**src/rtl/id_hazard_scoreboard.sv**
```systemverilog
// id_hazard_scoreboard: tracks in-flight writers in EX/MEM/WB and stalls ID on unforwardable operands.
// Define STALL_PERF_CNT_EN to add the StallCycles performance counter output.
module id_hazard_scoreboard #(
    parameter int REG_AW      = 5,
    parameter int STALL_LIMIT = 15
) (
    input  logic              Clk,
    input  logic              Reset,
    input  logic              ID_Valid,
    input  logic [REG_AW-1:0] ID_Rs,
    input  logic [REG_AW-1:0] ID_Rt,
    input  logic              ID_UsesRs,
    input  logic              ID_UsesRt,
    input  logic              ID_RegWrite,
    input  logic [REG_AW-1:0] ID_Dst,
    input  logic              ID_IsLoad,
    input  logic              Flush,
    output logic              Stall,
    output logic              EXMEM_RegisterWrite,
    output logic [REG_AW-1:0] EXMEM_RegisterRd,
    output logic              MEMWB_RegisterWrite,
    output logic [REG_AW-1:0] MEMWB_RegisterRd,
    output logic              StallErr
`ifdef STALL_PERF_CNT_EN
    ,output logic [31:0]      StallCycles
`endif
);
    localparam logic [3:0] LIM = 4'(STALL_LIMIT);
    logic              ex_v, ex_ld, mem_v, mem_ld, wb_v, err, ma, mb, iss;
    logic [REG_AW-1:0] ex_dst, mem_dst, wb_dst;
    logic [3:0]        cnt, cnt_nxt;
    assign ma = ID_Valid & ID_UsesRs & (ID_Rs != '0);
    assign mb = ID_Valid & ID_UsesRt & (ID_Rt != '0);
    // EX producers are never forwardable to ID; MEM producers only when not a load
    assign Stall = ~Flush & ((ma & ex_v & (ex_dst == ID_Rs)) | (mb & ex_v & (ex_dst == ID_Rt)) |
                             (ma & mem_v & mem_ld & (mem_dst == ID_Rs)) |
                             (mb & mem_v & mem_ld & (mem_dst == ID_Rt)));
    assign iss = ID_Valid & ID_RegWrite & (ID_Dst != '0) & ~Flush & ~Stall;
    assign cnt_nxt = Stall ? ((cnt == 4'hF) ? cnt : cnt + 4'd1) : 4'd0;
    assign EXMEM_RegisterWrite = mem_v;
    assign EXMEM_RegisterRd    = mem_dst;
    assign MEMWB_RegisterWrite = wb_v;
    assign MEMWB_RegisterRd    = wb_dst;
    assign StallErr            = err;
    always_ff @(posedge Clk) begin
        if (Reset) begin
            ex_v    <= 1'b0;
            ex_dst  <= '0;
            ex_ld   <= 1'b0;
            mem_v   <= 1'b0;
            mem_dst <= '0;
            mem_ld  <= 1'b0;
            wb_v    <= 1'b0;
            wb_dst  <= '0;
            cnt     <= 4'd0;
            err     <= 1'b0;
        end else begin
            ex_v    <= iss;
            ex_dst  <= iss ? ID_Dst : '0;
            ex_ld   <= iss & ID_IsLoad;
            mem_v   <= ex_v;
            mem_dst <= ex_dst;
            mem_ld  <= ex_ld;
            wb_v    <= mem_v;
            wb_dst  <= mem_dst;
            cnt     <= cnt_nxt;
            err     <= err | (Stall & (cnt_nxt >= LIM));
        end
    end
`ifdef STALL_PERF_CNT_EN
    always_ff @(posedge Clk) begin
        if (Reset) StallCycles <= 32'd0;
        else if (Stall) StallCycles <= StallCycles + 32'd1;
    end
`endif
endmodule

```
**config.mk**
```make
export PLATFORM = ihp-sg13g2
export DESIGN_NAME = id_hazard_scoreboard
export DESIGN_NICKNAME = d
export VERILOG_FILES = /design/src/rtl/id_hazard_scoreboard.sv
export SDC_FILE = /design/constraint.sdc
export NUM_CORES = 1
export LEC_CHECK = 0
export ABC_AREA = 1
export BUFFER_PORTS_ARGS = -buffer_cell sg13g2_buf_4
export CAP_MARGIN = 20
export CORE_MARGIN = 20
export CORE_UTILIZATION = 47
export DETAILED_ROUTE_END_ITERATION = 10
export GPL_ROUTABILITY_DRIVEN = 1
export PLACE_DENSITY = 0.87
export SETUP_SLACK_MARGIN = 0.2
export SYNTH_ARGS = -nofsm -noshare
export SYNTH_HDL_FRONTEND = slang
export SYNTH_SLANG_ARGS = --single-unit
```
**constraint.sdc**
```tcl
create_clock -name Clk -period 0.95 [get_ports Clk]
set_clock_uncertainty 0.05 [all_clocks]
set_input_delay 0 -clock Clk [delete_from_list [all_inputs] [get_ports Clk]]
set_output_delay 0 -clock Clk [all_outputs]
set_load 0.01 [all_outputs]
```
==> results of run 1 <==
[cells in the final DEF (no fill, tap or decap), drive strengths merged]
cell,count
xor2,11
dfrbpq,25
nand4,2
buf,55
nand2,22
tiehi,25
dlygate4sd3,10
o21ai,2
nand2b,1
nor3,3
inv,17
nor2,17
nor2b,20
a21oi,5
xnor2,8
nand3,6
[report_power, final]
part	internal (uW)	switching, uW
combinational	112	78.5
sequential	1420	4.59
clock	115	230
[cell type report]
| type | count | share of cell area, % |
|---|---|---|
| repair buffers | 60 | 24.0 |
| clock buffers | 5 | 1.35 |
| tie cells | 25 | 5.41 |
| multi-input cells | 97 | 29.3 |
| flip-flops and latches | 25 | 37.0 |
| clock inverters | 3 | 0.487 |
| inverters | 14 | 2.33 |
[state kept, by name, summed over array words and instances (netlist names)]
| name | flops |
|---|---|
| EXMEM_RegisterRd | 5 |
| EXMEM_RegisterWrite | 1 |
| MEMWB_RegisterRd | 5 |
| MEMWB_RegisterWrite | 1 |
| StallErr | 1 |
| cnt | 4 |
| ex_dst | 5 |
| ex_ld | 1 |
| ex_v | 1 |
| mem_ld | 1 |
[logic make-up after synthesis]
family / after synthesis / share of synthesized area, %
flops: 25 / 54.0
simple gates: 71 / 27.0
compound gates: 7 / 2.80
xor+xnor: 19 / 12.2
buf+inv: 15 / 3.68
other cells: 1 / 0.320
[cell usage after synthesis]
cell type  number  share of area (%)
nor2b_2         1               0.56
nor2_2          4                1.9
buf_1           1               0.32
nor2_1         13                4.2
nand2b_1        1               0.40
inv_1          14                3.4
xnor2_1         8                5.1
o21ai_1         2               0.80
a21oi_1         5                2.0
xor2_1         11                7.0
dfrbpq_1       25                 54
nor2b_1        19                7.6
nand4_1         2               0.96
nand2_1        17                5.4
nand3_1         6                2.4
tiehi           1               0.32
nor3_1          3                1.2
nand2_2         5                2.4
[through the flow]
step	power, uW	std cells	setup slack (ns)	area, um^2	setup TNS, ns
3_5_place_dp	1610	208	-0.214	3060	-1.90
3_3_place_gp	1610	208	-0.167	3060	-1.56
2_1_floorplan	1530	162	-0.0221	2470	-0.148
6_report	1960	229	-0.269	3350	-2.74
5_1_grt	2030	229	-0.390	3350	-4.05
4_1_cts	1960	227	-0.225	3310	-1.89
[metal layers]
layer	global-route usage [%]	up-vias	part of all wire (%)
Metal1	-	601	-
Metal2	16.0	478	56
Metal3	8.96	28	41
Metal4	0	0	2.9
Metal5	0	-	0
[worst reg2reg max path, stage delays in order, from the launching register on]
cell and delay [ns]:
dfrbpq_2 0.23, xnor2_1 0.10, nand2_1 0.08, nor2_2 0.05, nand3_1 0.07, nand2_1 0.07
nand2_2 0.07, buf_1 0.08, nand2_2 0.04, nand3_1 0.14, a21oi_1 0.10
[timing repair]
item	CTS	global route
hold buffers	9	1
gates resized for setup	6	4
endpoints found under the hold margin	7	3
setup endpoints to repair	13	13
pin swaps	3	4
setup buffers	2	1
[worst paths after layout]
kind	from	end	slack, ns
worst max-delay path	EXMEM_RegisterRd[4]$_SDFF_PP0_	cnt[3]$_SDFF_PP0_	-0.27
worst min register to register	ex_ld$_SDFF_PP0_	mem_ld$_SDFF_PP0_	0.23
worst max register to register	EXMEM_RegisterRd[4]$_SDFF_PP0_	cnt[3]$_SDFF_PP0_	-0.27
worst min-delay path	Reset	cnt[1]$_SDFF_PP0_	0.03
==> impl_metrics.ini, run 1 <==
[setup_path]
crit_fanout = 4
crit_chain = xnor2_1 > nand2_1 > nor2_2 > nand3_1 > nand2_1 > nand2_2 > buf_1 > nand2_2 > nand3_1 > a21oi_1
crit_cells = 10
crit_path_max_incr_delay_ns = 0.23
required_ns = 0.98
critPathBufInv = 1
r2r_cells = 10
cp-end-kind = flop
arrival_ns = 1.25
crit_path_top_delay_cell = dfrbpq_2
cp-start-kind = flop
setup.worst_path.class = flop to flop
path_delay_family = simple AND/OR/NAND/NOR gates

[run_status]
status = finished, violations left
violations = setup timing

[clock_tree]
worstSkewPairLatency_ns = 0.22
cts.clk_slew.worst_paths_ns = 0.08
cts_tree = built
cts_buffers = 5
clock-sinks = 25
clockBufferDepth = 2
root_buffer = buf_2
htree_levels = 2

[global_route]
antenna_found_initial = 0
grt_max_degree = 9
grt_usage_pct = 6.01
grt_pass1_wl_um = 7730
grt_overflow = 0
first_global_vias = 1158

[pwr]
leakage_uw = 0.0924
p_per_area_nw_per_um2 = 585
ir_worst_vdd_uv = 3280

[placed_design]
place_hpwl_um = 3820
gp_congestion = 0.543
place.port_buffers = 36

[hold_path]
worstHoldPathType = primary input to flop
worstHoldPathCells = 4

[final_layout]
drive_gt1_share_pct = 30.6
areaGrowthSynthToFinish_pct = 47.8
fin_util_pct = 75.4
regArea_um2 = 1240
fill_cells = 197
diodes = 0
multi_input_comb_area_um2 = 983
nets = 251

[route]
routed_wl_um = 4930
drcViolationCount = 0
drt_iter0_markers = 60
vias_per_cell = 4.83
num_vias = 1107
wl_metal3_um = 2010
wl_per_cell_um = 21.5
ant_nets = 0
wl_metal2_um = 2780
wl_metal4_um = 142
dr.pass1.iters = 4

[sta]
setup_viol = 13
slew_violations = 0
worst_slack_ns = -0.269
hold_viol = 0
relSlewSlack_pct = 94.0
rsz0062_at_grt = true
drv_fanout = 0
period_share_pct = 128
worstMarginPinSlew_ns = 0.151
finalCriticalPeriod_ns = 1.22
max_freq_mhz = 820
hold_ws_ns = 0.0333

[floorplanning]
die_y_um = 109
core-area_um2 = 4440
tapCellCount = 0
pin_count = 37
die_area_um2 = 12000
start_util_pct = 51.1
die_x_um = 109
row_count = 17

[flow_run]
maxCapViolCount = 0

[synthesis]
yosysWarnings = 1
ys_seq_area_share_pct = 54.0
synth_cell_type_count = 18
synthCells = 138
syn_area_um2 = 2270
synth_seq_cells = 25
syn-mean-instance-area_um2 = 16.4
Power figures use the tool's default switching activity.
==> run 2: changes to the inputs <==
--- a/config.mk
+++ b/config.mk
@@ -13,7 +13,7 @@
 export DETAILED_ROUTE_END_ITERATION = 10
 export GPL_ROUTABILITY_DRIVEN = 1
 export PLACE_DENSITY = 0.87
-export SETUP_SLACK_MARGIN = 0.2
+export SETUP_SLACK_MARGIN = 0.1
 export SYNTH_ARGS = -nofsm -noshare
 export SYNTH_HDL_FRONTEND = slang
 export SYNTH_SLANG_ARGS = --single-unit
==> impl_metrics.ini, run 2 (synthesis results as in run 1) <==
[setup_path]
cp-end-kind = output pin
arrival_ns = 1.13
crit_fanout = 3
path_delay_family = simple AND/OR/NAND/NOR gates
critPathBufInv = 2
setup.worst_path.class = flop to output pin
cp-start-kind = flop
crit_chain = xnor2_1 > nand2_1 > nor2_2 > nand3_1 > nand2_1 > nand2_2 > buf_1 > a21oi_2 > buf_4
worst_path_most_repeated_cell = nand2_1
required_ns = 0.90
crit_path_top_delay_cell = dfrbpq_2
crit_path_max_incr_delay_ns = 0.23

[clock_tree]
worstSkewPairLatency_ns = 0.21
cts_tree = built
clock-sinks = 25
htree_levels = 2
cts_buffers = 5
clockBufferDepth = 2
cts.clk_slew.worst_paths_ns = 0.08
root_buffer = buf_2

[route]
vias_per_cell = 4.71
ant_nets = 0
wl_metal2_um = 2690
routed_wl_um = 4660
drt_iter0_markers = 57
wl_metal3_um = 1930
dr.pass1.iters = 4
wl_metal4_um = 42
drcViolationCount = 0
num_vias = 1065
wl_per_cell_um = 20.6

[pwr]
leakage_uw = 0.0939
p_per_area_nw_per_um2 = 591
ir_worst_vdd_uv = 3020

[final_layout]
diodes = 0
design_area_um2 = 3310
drive_gt1_share_pct = 31.0
final_cell_mix = 37 x buf_4, 25 x tiehi
fin_util_pct = 74.4
areaGrowthSynthToFinish_pct = 45.8
layout_commonest_cell = buf_4
fill_cells = 203
nets = 248

[sta]
slew_violations = 0
worst_slack_ns = -0.232
finalSetupTns_ns = -1.99
max_freq_mhz = 846
relSlewSlack_pct = 94.0
rsz0062_at_grt = true
period_share_pct = 124
worstMarginPinSlew_ns = 0.151
hold_viol = 0
finalCriticalPeriod_ns = 1.18
setup_viol = 13
drv_fanout = 0

[global_route]
grt_overflow = 0
antenna_found_initial = 0
grt_usage_pct = 5.78
grt_max_degree = 9
first_global_vias = 1152
grt_pass1_wl_um = 7560

[run_status]
status = finished, violations left
violations = setup timing

[flow_run]
maxCapViolCount = 0

[hold_path]
worstHoldPathType = primary input to flop

[floorplanning]
row_count = 17
pin_count = 37
die_y_um = 109
tapCellCount = 0
start_util_pct = 51.1
die_x_um = 109
die_area_um2 = 12000
core-area_um2 = 4440

[placed_design]
dp_slack_ns = -0.214
place_hpwl_um = 3820
post_dp_cell_area_um2 = 3060
place.port_buffers = 36
gp_congestion = 0.543
[run 2: repair_timing]
| action | 4_1_cts | 5_1_grt |
|---|---|---|
| endpoints found under the setup margin | 13 | 13 |
| pin swaps | 3 | 2 |
| setup buffers | 2 | 0 |
| hold buffers | 8 | 0 |
| endpoints found under the hold margin | 7 | 0 |
| gates resized for setup | 6 | 3 |
[run 2: worst paths after layout]
path,from,endpoint,slack (ns),cells after the start
setup / recovery,EXMEM_RegisterRd[4]$_SDFF_PP0_,Stall,-0.23,9
hold / removal,Flush,cnt[1]$_SDFF_PP0_,0.005,4
setup reg to reg,EXMEM_RegisterRd[4]$_SDFF_PP0_,cnt[3]$_SDFF_PP0_,-0.18,9
hold reg to reg,ex_ld$_SDFF_PP0_,mem_ld$_SDFF_PP0_,0.23,1
[run 2: layer usage]
layer   up-vias  GRT usage [%]  part of all wire [%]
Metal3       15           8.57                    41
Metal1      594              -                     -
Metal5        -              0                     0
Metal2      456           15.4                    58
Metal4        0              0                  0.90
[run 2: per-stage QoR]
stage | std cells | hold slack [ns] | total power (uW)
floorplan | 162 | -0.0147 | 1530
global placement | 208 | 0.107 | 1610
detailed placement | 208 | 0.111 | 1610
CTS | 226 | 0.00316 | 1960
global route | 226 | 0.00962 | 2010
finish | 226 | 0.00498 | 1950
[run 2: report_power, final]
| group | switching, uW | internal, uW | total, uW |
|---|---|---|---|
| sequential | 4.56 | 1420 | 1430 |
| combinational | 77.9 | 108 | 186 |
| clock | 227 | 115 | 342 |
| total | 309 | 1640 | 1950 |
[run 2: layout make-up]
cell class | count | area, um^2 | area share [%]
timing repair buffer | 57 | 755 | 22.8
clock buffer | 5 | 45.4 | 1.37
multi-input combinational | 97 | 989 | 29.9
tie | 25 | 181 | 5.49
sequential | 25 | 1240 | 37.5
inverter | 14 | 78.0 | 2.36
clock inverter | 3 | 16.3 | 0.494
[run 2: worst reg2reg max path, stage by stage, from the launching register on]
cell and delay (ns):
dfrbpq_2 0.23, xnor2_1 0.10, nand2_1 0.08, nor2_2 0.05, nand3_1 0.07, nand2_1 0.06
nand2_2 0.08, nand2_2 0.05, nand3_1 0.13, a21oi_1 0.10
